File: src/rtl/riscv_pkg.sv
// -----------------------------------------------------------------------------
// riscv_pkg
// Shared definitions for the HPM sampling controller.
//   CSR_MHPM_COUNTER_3 : CSR address of mhpmcounter3, base of the counter bank
//   HPM_FIRST_COUNTER  : index of the first implemented programmable counter
//   hpm_smp_state_t    : sweep engine state (IDLE, READ, HOLD)
//   hpm_valid_mask()   : bit k set for every implemented counter index k
// -----------------------------------------------------------------------------
package riscv_pkg;

    localparam logic [11:0] CSR_MHPM_COUNTER_3 = 12'hB03;
    localparam int          HPM_FIRST_COUNTER  = 3;

    typedef enum logic [1:0] {
        IDLE = 2'd0,
        READ = 2'd1,
        HOLD = 2'd2
    } hpm_smp_state_t;

    // Implemented counters occupy indices 3 .. num_counters+2.
    function automatic logic [31:0] hpm_valid_mask(input int num_counters);
        logic [31:0] m;
        m = '0;
        for (int k = 0; k < 32; k++) begin
            if (k >= HPM_FIRST_COUNTER && k < HPM_FIRST_COUNTER + num_counters) begin
                m[k] = 1'b1;
            end
        end
        return m;
    endfunction

endpackage

File: src/rtl/hpm_next_idx.sv
// -----------------------------------------------------------------------------
// hpm_next_idx
// Combinational priority encoder over the effective counter mask.
// Ports:
//   mask      in  32  effective sample mask (already restricted to valid counters)
//   idx       in  5   current counter index
//   next_idx  out 5   lowest set index strictly above idx (0 if none)
//   low_idx   out 5   lowest set index in the mask (0 if empty)
//   any_above out 1   some mask bit above idx is set
//   empty     out 1   mask has no bit set
// -----------------------------------------------------------------------------
module hpm_next_idx (
    input  logic [31:0] mask,
    input  logic [4:0]  idx,
    output logic [4:0]  next_idx,
    output logic [4:0]  low_idx,
    output logic        any_above,
    output logic        empty
);

    // Scan from the top down so the last hit written is the lowest one.
    always_comb begin
        next_idx  = 5'd0;
        low_idx   = 5'd0;
        any_above = 1'b0;
        for (int k = 31; k >= 0; k--) begin
            if (mask[k]) begin
                low_idx = 5'(k);
                if (5'(k) > idx) begin
                    next_idx  = 5'(k);
                    any_above = 1'b1;
                end
            end
        end
    end

    assign empty = (mask == 32'd0);

endmodule

File: src/rtl/hpm_sample_ctrl.sv
// -----------------------------------------------------------------------------
// hpm_sample_ctrl
// Periodic sampling controller for the HPM counter bank. The bank's single
// CSR port is shared between the core (always wins) and a sweep engine that
// reads every enabled mhpmcounter once per sampling period and streams the
// values out as beats.
//
// Optional feature macro: HPM_SAMPLE_ON_OVF_EN
//   defined   : count_ovf_i also starts a sweep (pending flag while busy)
//   undefined : count_ovf_i is ignored
//
// Ports:
//   clk_i, rst_i        clock, synchronous active-high reset
//   core_req_i/addr/we/data_i, core_data_o   core CSR access
//   hpm_addr_o/we_o/data_o, hpm_data_i       counter bank port
//   sample_en_i, period_i                    period timer control
//   counter_mask_i                           bit k selects counter k
//   count_ovf_i                              counter overflow request
//   smp_valid_o/ready_i/idx_o/data_o/seq_o/last_o   sample beat stream
//   overrun_o                                period expired mid-sweep
//
// Handshake: a beat transfers on a cycle where smp_valid_o && smp_ready_i.
// Once smp_valid_o rises, it and all beat fields stay stable until that
// transfer; smp_valid_o never drops without a transfer (except on reset).
// -----------------------------------------------------------------------------
module hpm_sample_ctrl
    import riscv_pkg::*;
#(
    parameter int CSR_ADDR_WIDTH   = 12,
    parameter int XLEN             = 64,
    parameter int HPM_NUM_COUNTERS = 29,
    parameter int PERIOD_WIDTH     = 32
) (
    input  logic                      clk_i,
    input  logic                      rst_i,
    input  logic                      core_req_i,
    input  logic [CSR_ADDR_WIDTH-1:0] core_addr_i,
    input  logic                      core_we_i,
    input  logic [XLEN-1:0]           core_data_i,
    output logic [XLEN-1:0]           core_data_o,
    output logic [CSR_ADDR_WIDTH-1:0] hpm_addr_o,
    output logic                      hpm_we_o,
    output logic [XLEN-1:0]           hpm_data_o,
    input  logic [XLEN-1:0]           hpm_data_i,
    input  logic                      sample_en_i,
    input  logic [PERIOD_WIDTH-1:0]   period_i,
    input  logic [31:0]               counter_mask_i,
    input  logic                      count_ovf_i,
    output logic                      smp_valid_o,
    input  logic                      smp_ready_i,
    output logic [4:0]                smp_idx_o,
    output logic [XLEN-1:0]           smp_data_o,
    output logic [15:0]               smp_seq_o,
    output logic                      smp_last_o,
    output logic                      overrun_o
);

    if (XLEN != 64) begin : g_xlen_check
        $error("hpm_sample_ctrl: only XLEN=64 is supported");
    end
    if (HPM_NUM_COUNTERS < 1 || HPM_NUM_COUNTERS > 29) begin : g_num_check
        $error("hpm_sample_ctrl: HPM_NUM_COUNTERS must be 1..29");
    end

    localparam logic [31:0] VALID_MASK = hpm_valid_mask(HPM_NUM_COUNTERS);

    // FSM state is kept as a named enum so checkers can bind to it directly.
    hpm_smp_state_t          state, state_next;
    logic [PERIOD_WIDTH-1:0] timer;
    logic [4:0]              idx, idx_next;

    logic                    valid_next;
    logic [4:0]              sidx_next;
    logic [XLEN-1:0]         sdata_next;
    logic                    last_next;
    logic [15:0]             seq_next;

    logic [31:0]             eff_mask;
    logic [4:0]              nx_next;
    logic [4:0]              nx_low;
    logic                    nx_any_above;
    logic                    nx_empty;

    logic                    expiry;
    logic                    start_req;
    logic                    ovf_reload;

    assign eff_mask = counter_mask_i & VALID_MASK;
    assign expiry   = sample_en_i && (timer == '0);

    hpm_next_idx u_next_idx (
        .mask      (eff_mask),
        .idx       (idx),
        .next_idx  (nx_next),
        .low_idx   (nx_low),
        .any_above (nx_any_above),
        .empty     (nx_empty)
    );

`ifdef HPM_SAMPLE_ON_OVF_EN
    // Overflow requests seen while busy are remembered (once) and serviced
    // as soon as the engine is back in IDLE.
    logic ovf_pending;

    always_ff @(posedge clk_i) begin
        if (rst_i) begin
            ovf_pending <= 1'b0;
        end else if (state == IDLE) begin
            ovf_pending <= 1'b0;
        end else if (count_ovf_i) begin
            ovf_pending <= 1'b1;
        end
    end

    assign start_req  = expiry || count_ovf_i || ovf_pending;
    assign ovf_reload = (state == IDLE) && (count_ovf_i || ovf_pending);
`else
    logic unused_ovf;
    assign unused_ovf = count_ovf_i;
    assign start_req  = expiry;
    assign ovf_reload = 1'b0;
`endif

    // Period timer: held at 0 while disabled so the first enabled cycle
    // expires immediately; a reload value of N gives one expiry every N+1.
    always_ff @(posedge clk_i) begin
        if (rst_i) begin
            timer <= '0;
        end else if (!sample_en_i) begin
            timer <= '0;
        end else if (expiry || ovf_reload) begin
            timer <= period_i;
        end else begin
            timer <= timer - PERIOD_WIDTH'(1);
        end
    end

    // Port mux: the core owns the port whenever it requests it; otherwise the
    // sweep engine presents the address of the current counter, read-only.
    always_comb begin
        if (core_req_i) begin
            hpm_addr_o  = core_addr_i;
            hpm_we_o    = core_we_i;
            hpm_data_o  = core_data_i;
            core_data_o = hpm_data_i;
        end else begin
            hpm_addr_o  = CSR_ADDR_WIDTH'(CSR_MHPM_COUNTER_3)
                        + CSR_ADDR_WIDTH'(idx - 5'(HPM_FIRST_COUNTER));
            hpm_we_o    = 1'b0;
            hpm_data_o  = '0;
            core_data_o = '0;
        end
    end

    // Next-state and beat register logic.
    always_comb begin
        state_next = state;
        idx_next   = idx;
        valid_next = smp_valid_o;
        sidx_next  = smp_idx_o;
        sdata_next = smp_data_o;
        last_next  = smp_last_o;
        seq_next   = smp_seq_o;
        case (state)
            IDLE: begin
                if (start_req && !nx_empty) begin
                    idx_next   = nx_low;
                    state_next = READ;
                end
            end
            READ: begin
                // The read only happens on a cycle the core leaves idle.
                if (!core_req_i) begin
                    sdata_next = hpm_data_i;
                    sidx_next  = idx;
                    last_next  = !nx_any_above;
                    valid_next = 1'b1;
                    state_next = HOLD;
                end
            end
            HOLD: begin
                if (smp_valid_o && smp_ready_i) begin
                    valid_next = 1'b0;
                    // The mask is re-read here; if every higher bit has been
                    // cleared since the beat was built, the sweep just ends.
                    if (!smp_last_o && nx_any_above) begin
                        idx_next   = nx_next;
                        state_next = READ;
                    end else begin
                        seq_next   = smp_seq_o + 16'd1;
                        state_next = IDLE;
                    end
                end
            end
            default: begin
                state_next = IDLE;
            end
        endcase
    end

    always_ff @(posedge clk_i) begin
        if (rst_i) begin
            state       <= IDLE;
            idx         <= 5'(HPM_FIRST_COUNTER);
            smp_valid_o <= 1'b0;
            smp_idx_o   <= 5'd0;
            smp_data_o  <= '0;
            smp_last_o  <= 1'b0;
            smp_seq_o   <= 16'd0;
            overrun_o   <= 1'b0;
        end else begin
            state       <= state_next;
            idx         <= idx_next;
            smp_valid_o <= valid_next;
            smp_idx_o   <= sidx_next;
            smp_data_o  <= sdata_next;
            smp_last_o  <= last_next;
            smp_seq_o   <= seq_next;
            overrun_o   <= expiry && (state != IDLE);
        end
    end

endmodule
File: config.mk
export PLATFORM = asap7
export DESIGN_NAME = hpm_sample_ctrl
export DESIGN_NICKNAME = d
export VERILOG_FILES = /design/src/rtl/riscv_pkg.sv /design/src/rtl/hpm_next_idx.sv /design/src/rtl/hpm_sample_ctrl.sv
export SDC_FILE = /design/constraint.sdc
export NUM_CORES = 1
export LEC_CHECK = 0
export BUFFER_PORTS_ARGS = -buffer_cell BUFx3_ASAP7_75t_R
export CAP_MARGIN = 5
export CORE_ASPECT_RATIO = 1.1
export CORE_MARGIN = 2
export CORE_UTILIZATION = 25
export CORNER = BC
export CTS_CLUSTER_SIZE = 24
export DETAILED_ROUTE_END_ITERATION = 8
export PLACE_DENSITY_LB_ADDON = 0.05
export SYNTH_ARGS = -nofsm -noshare
export SYNTH_HDL_FRONTEND = slang
export SYNTH_SLANG_ARGS = --single-unit
File: constraint.sdc
# times in ps, capacitances in fF
create_clock -name clk_i -period 650 [get_ports clk_i]
set_input_delay 130 -clock clk_i [delete_from_list [all_inputs] [get_ports clk_i]]
set_output_delay 130 -clock clk_i [all_outputs]
set_load 10 [all_outputs]
**Yosys cells after proc, flatten, opt, wreduce, memory -nomap -nowiden**

Cells that the tools add are included.

- Bits of input ports: 211
- Output and inout bits: 229
- Logic and storage cells: 233
- Register bits: 127

- Reduce and logical (&&, ||, !) cells: 20
- Add/sub/neg operators: 4
- Magnitude comparators: 29
- Bitwise operators: 3
- Eq/ne operators: 6
- Mux-type cells: 162

Operator list:

| cell | count |
|---|---|
| 2-to-1 mux 5 bit | 90 |
| 2-to-1 mux 64 bit | 2 |
| greater-than comparator 5 bit (first input constant) | 16 |
| logical NOT 32 bit | 2 |
| 2-to-1 mux 1 bit | 62 |
| greater-than comparator 4 x 5 -> 1 bit (first input constant) | 8 |
| 2-to-1 mux 32 bit | 1 |
| subtractor 32 x 1 -> 32 bit (second input constant) | 1 |
| greater-than comparator 3 x 5 -> 1 bit (first input constant) | 4 |
| adder 16 x 1 -> 16 bit (second input constant) | 1 |
| adder 12 bit (first input constant) | 1 |
| 2-to-1 mux 12 bit | 1 |
| one-hot mux 5 bit (2 select lines) | 1 |
| AND reduction 3 bit | 3 |
| != test 2 bit (second input constant) | 4 |
| 2-to-1 mux 2 bit | 3 |
| one-hot mux 2 bit (3 select lines) | 1 |
| nonzero test 2 bit | 3 |
| subtractor 5 x 2 -> 6 bit (second input constant) | 1 |
| greater-than comparator 2 x 5 -> 1 bit (first input constant) | 1 |
| logical AND 1 bit | 5 |
| AND reduction 4 bit | 1 |
| logical NOT 1 bit | 3 |
| NOT 1 bit | 3 |
| other kinds (6) | 6 |

**Depth between registers and ports, before layout**

Gate-level depths: netlist of the first run.

- Word-level depth: 63
- Gate-level depth with buffers: 12

**Cells and area by module**

From an unflattened synthesis of the first run, not the netlist that was laid out.

- Cell total of the unflattened synthesis: 985
- Area, all modules: 115.401 um^2

Modules (own cells, without submodules):

| module | instances | area each (um^2) | cells an instance |
|---|---|---|---|
| hpm_sample_ctrl | 1 | 95.353 | 766 |
| hpm_next_idx | 1 | 20.048 | 219 |

**Worst setup path after synthesis of the first run**

OpenSTA, ideal clock, no wires.

- Kind: input port to flip-flop
- Start point: in counter_mask_i[13]
- End point: reg smp_seq_o[15]
- Buffers on the path: 1
- Stages on the path: 9
- Data required time: 635.1 ps
- Path slack: 283.9 ps
- Library setup time: 14.9 ps
- Data arrival time: 351.1 ps
- Cell sequence: OA211x2 > OR4x1 > OR4x1 > OA31x2 > OR3x1 > BUFx6f > OR5x1 > XNOR2x1 > AND2x4

- Word-level cells in the longest chain between the ends: 24

Ends and longest elaborated chain:

| what | RTL line | source |
|---|---|---|
| start, declared | hpm_sample_ctrl.sv:47 | `input logic [31:0] counter_mask_i,` |
| 2-to-1 mux 1 bit * | hpm_next_idx.sv:27 | `if (mask[k]) begin` |
| 2-to-1 mux 1 bit | hpm_next_idx.sv:29 | `if (5'(k) > idx) begin` |
| 2-to-1 mux 1 bit * | hpm_next_idx.sv:27 |  |
| 2-to-1 mux 1 bit | hpm_next_idx.sv:29 |  |
| 2-to-1 mux 1 bit * | hpm_next_idx.sv:27 |  |
| 2-to-1 mux 1 bit | hpm_next_idx.sv:29 |  |
| 2-to-1 mux 1 bit * | hpm_next_idx.sv:27 |  |
| 2-to-1 mux 1 bit | hpm_next_idx.sv:29 |  |
| (+8 left out) | n/a |  |
| 2-to-1 mux 1 bit * | hpm_next_idx.sv:27 |  |
| 2-to-1 mux 1 bit | hpm_next_idx.sv:29 |  |
| 2-to-1 mux 1 bit * | hpm_next_idx.sv:27 |  |
| 2-to-1 mux 1 bit | hpm_next_idx.sv:29 |  |
| 2-to-1 mux 1 bit * | hpm_next_idx.sv:27 |  |
| logical AND 1 bit * | hpm_sample_ctrl.sv:186 | `if (!smp_last_o && nx_any_above) begin` |
| NOT 1 bit (no line) * | n/a |  |
| AND reduction 3 bit (no line) * | n/a |  |
| end signal, assigned | hpm_sample_ctrl.sv:218 | `smp_seq_o <= seq_next;` |
| end, declared | hpm_sample_ctrl.sv:53 | `output logic [15:0] smp_seq_o,` |

Mark *: on every way between the ends. The rest lies on a longest branch, timed or not.
A chain may end at the register's enable or synchronous reset.

**Final worst setup path of the first run**

- Start point: in core_req_i
- End point: out hpm_data_o[22]

- Word-level cells in the longest chain between the ends: 1

Ends and longest elaborated chain:

| what | RTL line | source |
|---|---|---|
| start, declared | hpm_sample_ctrl.sv:36 | `input logic core_req_i,` |
| 2-to-1 mux 64 bit | hpm_sample_ctrl.sv:141 | `if (core_req_i) begin` |
| end, declared | hpm_sample_ctrl.sv:43 | `output logic [XLEN-1:0] hpm_data_o,` |

No other way between the ends.

==> results.json, run 1 <==
{
  "cts_setup_buffers": 0,
  "holdBufCountCts": 0,
  "wl_m3_um": 1740,
  "ys_ff_latch": 127,
  "avgSynthCellArea_um2": 0.119,
  "dp_hpwl_um": 3530,
  "layout.cells.non_filler": 1523,
  "synth_ff_type": "DFFHQNx1",
  "synth_most_common_cell": "AND2x2",
  "synth_top_area_share_pct": 32.8,
  "vias": 9948,
  "cts_buffers": 17,
  "htree_levels": 4,
  "cp_num_cells": 4,
  "start_util_pct": 25.5,
  "max_freq_mhz": 2260,
  "design_area_um2": 160,
  "worst_path_max_delay_cell": "BUFx6f",
  "critPathLaunchType": "input port",
  "core_um2": 442,
  "drc": 0,
  "synth_common_cells": "167 x AND2x2, 127 x DFFHQNx1, 120 x INVx1, 104 x OA211x2, 81 x OR2x2",
  "layout_min_cycle_time_ps": 443,
  "r2r-end": "smp_seq_o[15]$_SDFFE_PP0P_",
  "die-height_um": 26.3,
  "gp_congestion": 0.588,
  "yosysWarnings": 1,
  "row_count": 81,
  "synth-xor-area-share_pct": 4.59,
  "track_usage_pct": 8.01,
  "register_area_um2": 37.0,
  "slew_viol_final": 0,
  "dieWidth_um": 24.3,
  "ys_async_sr_fraction_pct": 0,
  "ys_seq_area_share_pct": 32.8,
  "rr_worst_depth": 8,
  "status": "finished, final reports clean",
  "cts-root-buf": "BUFx8",
  "cts.path.max_buffers": 2,
  "drive_above_1_share_pct": 65.6,
  "gr-total-overflow": 0,
  "ys_types": 36,
  "worst_pin_slew_ps": 281,
  "p_leak_uw": 0.120,
  "critPathLaunch": "core_req_i",
  "crit_buf_inv": 3,
  "finalWorstSetupSlack_ps": 207,
  "grt_pass1_vias": 9522,
  "min_path_type": "register to register",
  "finalSetupViolCount": 0,
  "yosys.area_share.adder_pct": 0,
  "syn_to_final_growth_pct": 41.4,
  "rsz0062_at_grt": "no",
  "r2r_start": "idx[4]$_SDFFE_PP0P_",
  "dpl_cell_area_um2": 151,
  "dr.pass1.iters": 4,
  "io_buffers": 435,
  "r2r_setup_slack_ps": 253,
  "antenna_cells": 0,
  "setup_tns_ps": 0,
  "slew_headroom_pct": 12.0,
  "cts.reportedPaths.clkPinSlew_ps": 9,
  "yosysTopAreaCell": "DFFHQNx1",
  "cts_resized": 0,
  "synth_comb_area_leader": "simple AND/OR/NAND/NOR gates",
  "synth_compound_area_share_pct": 21.8,
  "cp_top_family": "buffers and inverters",
  "routed_wl_um": 4350,
  "wl_m4_um": 707,
  "postRouteAntennaNets": 0,
  "fin_crit_sh_pct": 68.2,
  "cts_num_sinks": 127,
  "cts_tree": "done",
  "finClkSkew_ps": 7.35,
  "multi_input_area_um2": 65.6,
  "worst_path_most_repeated_cell": "BUFx3",
  "grt_pass1_wl_um": 6200,
  "routed_via_density": 6.53,
  "syn_inst": 951,
  "wl_per_cell_um": 2.86,
  "dr.first_iter.drc_count": 157,
  "end_kind": "output pin",
  "hold_violations": 0,
  "fill_cells": 2244,
  "endpoint": "hpm_data_o[22]",
  "pin_count": 440,
  "crit_path_cell_trace": "BUFx3, BUFx6f, AND2x2, BUFx3",
  "drv_cap": 0,
  "grt_start_max_net_pins": 87,
  "arrival_ps": 313,
  "post-route-util_pct": 36.1,
  "path_class": "input port to output pin",
  "synthSimpleGateAreaFrac_pct": 31.8,
  "insertion_delay_ps": 62,
  "synth_fp_nets": 1162,
  "synthTopCellsByArea": "DFFHQNx1 33%, AND2x2 13%, OA211x2 11%",
  "cp_max_fo": 86,
  "die-area_um2": 638,
  "wl_m2_um": 1510,
  "p_per_area_nw_per_um2": 11700,
  "nNetsFinal": 1559,
  "max_stage_delay_ps": 39,
  "pre_cts_ws_ps": 218,
  "peakVddDrop_mv": 3.43,
  "required_ps": 520,
  "syn_area_um2": 113,
  "placed_cells": 1491
}
final cells by class:
| class | instances | area share, % |
|---|---|---|
| Clock inverter | 7 | 0.503 |
| Inverter | 120 | 3.30 |
| Multi-Input combinational cell | 644 | 41.1 |
| Tap cell | 162 | 2.96 |
| Sequential cell | 127 | 23.2 |
| Clock buffer | 25 | 4.86 |
| Timing Repair Buffer | 438 | 24.0 |
through the flow:
step                      hold WS, ps  total power, uW
after floorplan                  47.5             1200
after global placement           49.1             1370
after detailed placement         49.3             1370
after CTS                        49.9             1870
after global routing             51.9             1920
final                            50.5             1860
worst min-delay path: cells and delay by family, from the launching register on:
| kind | cells | cell delay, ps |
|---|---|---|
| compound gates | 2 | 23 |
| flops | 1 | 38 |
power by group:
group	leakage, uW	switching (uW)	total [uW]	internal [uW]
Clock	0.00826	155	505	351
Combinational	0.0910	443	868	425
Sequential	0.0208	75.1	488	413
Total	0.120	672	1860	1190
cells in the final DEF (no fill, tap or decap), drive strengths merged, types with 7 or more instances in the layout:
master / n
AOI211: 7
AND3: 37
OR3: 29
OAI21: 9
BUF: 463
NOR2: 21
AND2: 169
OR4: 20
XNOR2: 32
AOI21: 11
INV: 126
DFFHQN: 127
OR2: 82
AO21: 36
AND4: 14
NAND2: 18
OA21: 29
OA211: 104
flip-flops by register name, indices dropped and copies added (netlist names):
signal       count
idx              5
overrun_o        1
smp_data_o      64
smp_idx_o        5
smp_last_o       1
smp_seq_o       16
smp_valid_o      1
state            2
timer           32
cell families (layout without fill, tap and decap cells):
group           Yosys count  after routing
compound gates          213            213
xor+xnor                 32             32
buf+inv                 180            590
flops                   127            127
simple gates            399            399
how the worst min path moves through the flow:
stage,start,endpoint,depth (start not counted)
5_1_grt,timer[30]$_SDFF_PP0_,timer[30]$_SDFF_PP0_,2
2_1_floorplan,timer[30]$_SDFF_PP0_,timer[30]$_SDFF_PP0_,2
3_3_place_gp,timer[30]$_SDFF_PP0_,timer[30]$_SDFF_PP0_,2
4_1_cts,timer[30]$_SDFF_PP0_,timer[30]$_SDFF_PP0_,2
6_report,timer[30]$_SDFF_PP0_,timer[30]$_SDFF_PP0_,2
3_5_place_dp,timer[30]$_SDFF_PP0_,timer[30]$_SDFF_PP0_,2
routing by layer:
metal	up-vias	global-route usage [%]	share of wire (%)
M5	2	4.55	8.9
M6	2	0	0
M3	676	13.7	40
M4	241	7.06	16
M7	-	0	0
M1	3984	-	-
M2	5043	14.8	35
(Power assumes the default switching activity.)
==> run 2: changes to the inputs <==
==> constraint.sdc (replaced) <==
# times in ps, capacitances in fF
create_clock -name clk_i -period 460 [get_ports clk_i]
set_input_delay 92 -clock clk_i [delete_from_list [all_inputs] [get_ports clk_i]]
set_output_delay 92 -clock clk_i [all_outputs]
set_load 10 [all_outputs]
==> run 2 against run 1 <==
  * Global-route usage did not move
  * Critical endpoint is now smp_seq_o[15]$_SDFFE_PP0P_
  * Sequential share of layout area rose by 0.077 points
  * Clock skew fell by 1.3 ps
  * Register-to-register slack got worse by 160 ps
  * Flip-flop and latch count did not move
  * Largest power group unchanged
==> results.json, run 2 (same netlist as run 1, synthesis figures left out) <==
{
  "status": "finished, final reports clean",
  "core_um2": 442,
  "worst_path_most_repeated_cell": "OR4x1",
  "layout_min_cycle_time_ps": 368,
  "drv_cap": 0,
  "cts.path.max_buffers": 2,
  "largest_reg_flops": 64,
  "cts_buffers": 17,
  "slew_headroom_pct": 58.1,
  "share_seq_of_total_power_pct": 26.6,
  "gp_congestion": 0.584,
  "dieWidth_um": 24.3,
  "power.internal_uw": 1600,
  "htree_levels": 4,
  "cp_num_cells": 9,
  "regMostFlops": "smp_data_o",
  "cts_tree": "done",
  "p_sw_uw": 931,
  "power_frac_comb_pct": 49.0,
  "end_kind": "register",
  "wl_per_cell_um": 2.84,
  "fill_cells": 2260,
  "syn_to_final_growth_pct": 40.9,
  "holdBufCountCts": 0,
  "cp_top_family": "simple AND/OR/NAND/NOR gates",
  "drive_above_1_share_pct": 65.8,
  "min_path_type": "input port to register",
  "gr-usage-m2_pct": 15.3,
  "max_stage_delay_ps": 76,
  "design_area_um2": 159,
  "timing.hold.ws_ps": 43.7,
  "cts.reportedPaths.clkPinSlew_ps": 9,
  "cts_setup_buffers": 0,
  "start_util_pct": 25.5,
  "peakVddDrop_mv": 4.84,
  "cts_num_sinks": 127,
  "routed_wl_um": 4350,
  "grt_pass1_vias": 9553,
  "final_common_cell": "BUFx3",
  "grt_start_max_net_pins": 75,
  "p_per_area_nw_per_um2": 15900,
  "hold_violations": 0,
  "track_usage_pct": 8.01,
  "pre_cts_ws_ps": 90.5,
  "cts_resized": 0,
  "reg.largest.list": "smp_data_o x64, timer x32, smp_seq_o x16",
  "p_leak_uw": 0.120,
  "row_count": 81,
  "slew_viol_final": 0,
  "path_class": "register to register",
  "max_freq_mhz": 2720,
  "finalSetupViolCount": 0,
  "gr-total-overflow": 0,
  "grt_use_m3_pct": 13.5,
  "setup_tns_ps": 0,
  "worst_pin_slew_ps": 134,
  "hold_depth": 2,
  "final_cell_mix": "441 x BUFx3, 167 x AND2x2, 127 x DFFHQNx1, 119 x INVx1, 104 x OA211x2",
  "critPathLaunchType": "register",
  "power_frac_clock_pct": 24.4,
  "rsz0062_at_grt": "no",
  "finClkSkew_ps": 6.05,
  "antenna_cells": 0,
  "cp_max_fo": 18,
  "dp_hpwl_um": 3570,
  "arrival_ps": 421,
  "dpl_cell_area_um2": 152,
  "finalWorstSetupSlack_ps": 92.5,
  "grt_pass1_wl_um": 6180,
  "nNetsFinal": 1567,
  "io_buffers": 435,
  "insertion_delay_ps": 61,
  "die-area_um2": 638,
  "fin_crit_sh_pct": 79.9,
  "required_ps": 513,
  "worst_path_max_delay_cell": "DFFHQNx1",
  "dr.pass1.iters": 6,
  "crit_path_cell_trace": "OR2x4, OA211x2, OR4x1, OR4x1, OA31x2, OR3x1, OR5x1, XNOR2x1, AND2x4",
  "swShare_pct": 36.7,
  "drc": 0,
  "cts-root-buf": "BUFx8",
  "dr.first_iter.drc_count": 190,
  "busiest_layer": "M2",
  "die-height_um": 26.3,
  "crit_buf_inv": 0,
  "routed_via_density": 6.58,
  "power_uw": 2540,
  "postRouteAntennaNets": 0,
  "vias": 10100,
  "use_m4_pct": 6.57,
  "rr_worst_depth": 9,
  "pin_count": 440
}
==> run 2: changes by cell type in the layout (fill, tap and decap cells not counted) <==
cell	change
BUFx2	+6
BUFx6f	+4
INVx3	-2
BUFx24	-3
INVx6	-1
CKINVDCx5p33	-1
BUFx3	+4
==> run 2: worst paths after layout <==
path | start | end | slack (ps)
hold / removal | rst_i | idx[2]$_SDFFE_PP0P_ | 44
hold reg to reg | timer[30]$_SDFF_PP0_ | timer[30]$_SDFF_PP0_ | 49
setup reg to reg | idx[1]$_SDFFE_PP1P_ | smp_seq_o[15]$_SDFFE_PP0P_ | 92
setup / recovery | idx[1]$_SDFFE_PP1P_ | smp_seq_o[15]$_SDFFE_PP0P_ | 92
==> run 2: metrics by stage <==
stage               util, %  cells
finish                 36.0   1530
CTS                    36.0   1530
global placement       34.4   1499
detailed placement     34.4   1499
global route           36.0   1530
floorplan                 -    951
==> run 2: cell type report <==
type | count | area (um^2) | area share (%)
Sequential cell | 127 | 37.0 | 23.3
Clock inverter | 3 | 0.219 | 0.138
Multi-Input combinational cell | 644 | 65.6 | 41.3
Clock buffer | 28 | 6.88 | 4.33
Tap cell | 162 | 4.72 | 2.97
Inverter | 120 | 5.26 | 3.31
Timing Repair Buffer | 446 | 39.3 | 24.7
==> run 2: routing by layer <==
metal	part of all wire, %	vias up	wire [um]
M7	0	-	0
M6	0.023	4	1
M5	8.6	6	374
M4	15	225	669
M3	40	694	1740
M2	36	5138	1560
M1	-	3999	-
==> run 2: power by group through the flow <==
| stage | clock (uW) | sequential [uW] | combinational, uW |
|---|---|---|---|
| finish | 619 | 674 | 1240 |
| global route | 644 | 682 | 1290 |
| CTS | 630 | 676 | 1250 |
| detailed placement | 0 | 687 | 1250 |
| global placement | 0 | 689 | 1250 |
| floorplan | 0 | 648 | 1050 |
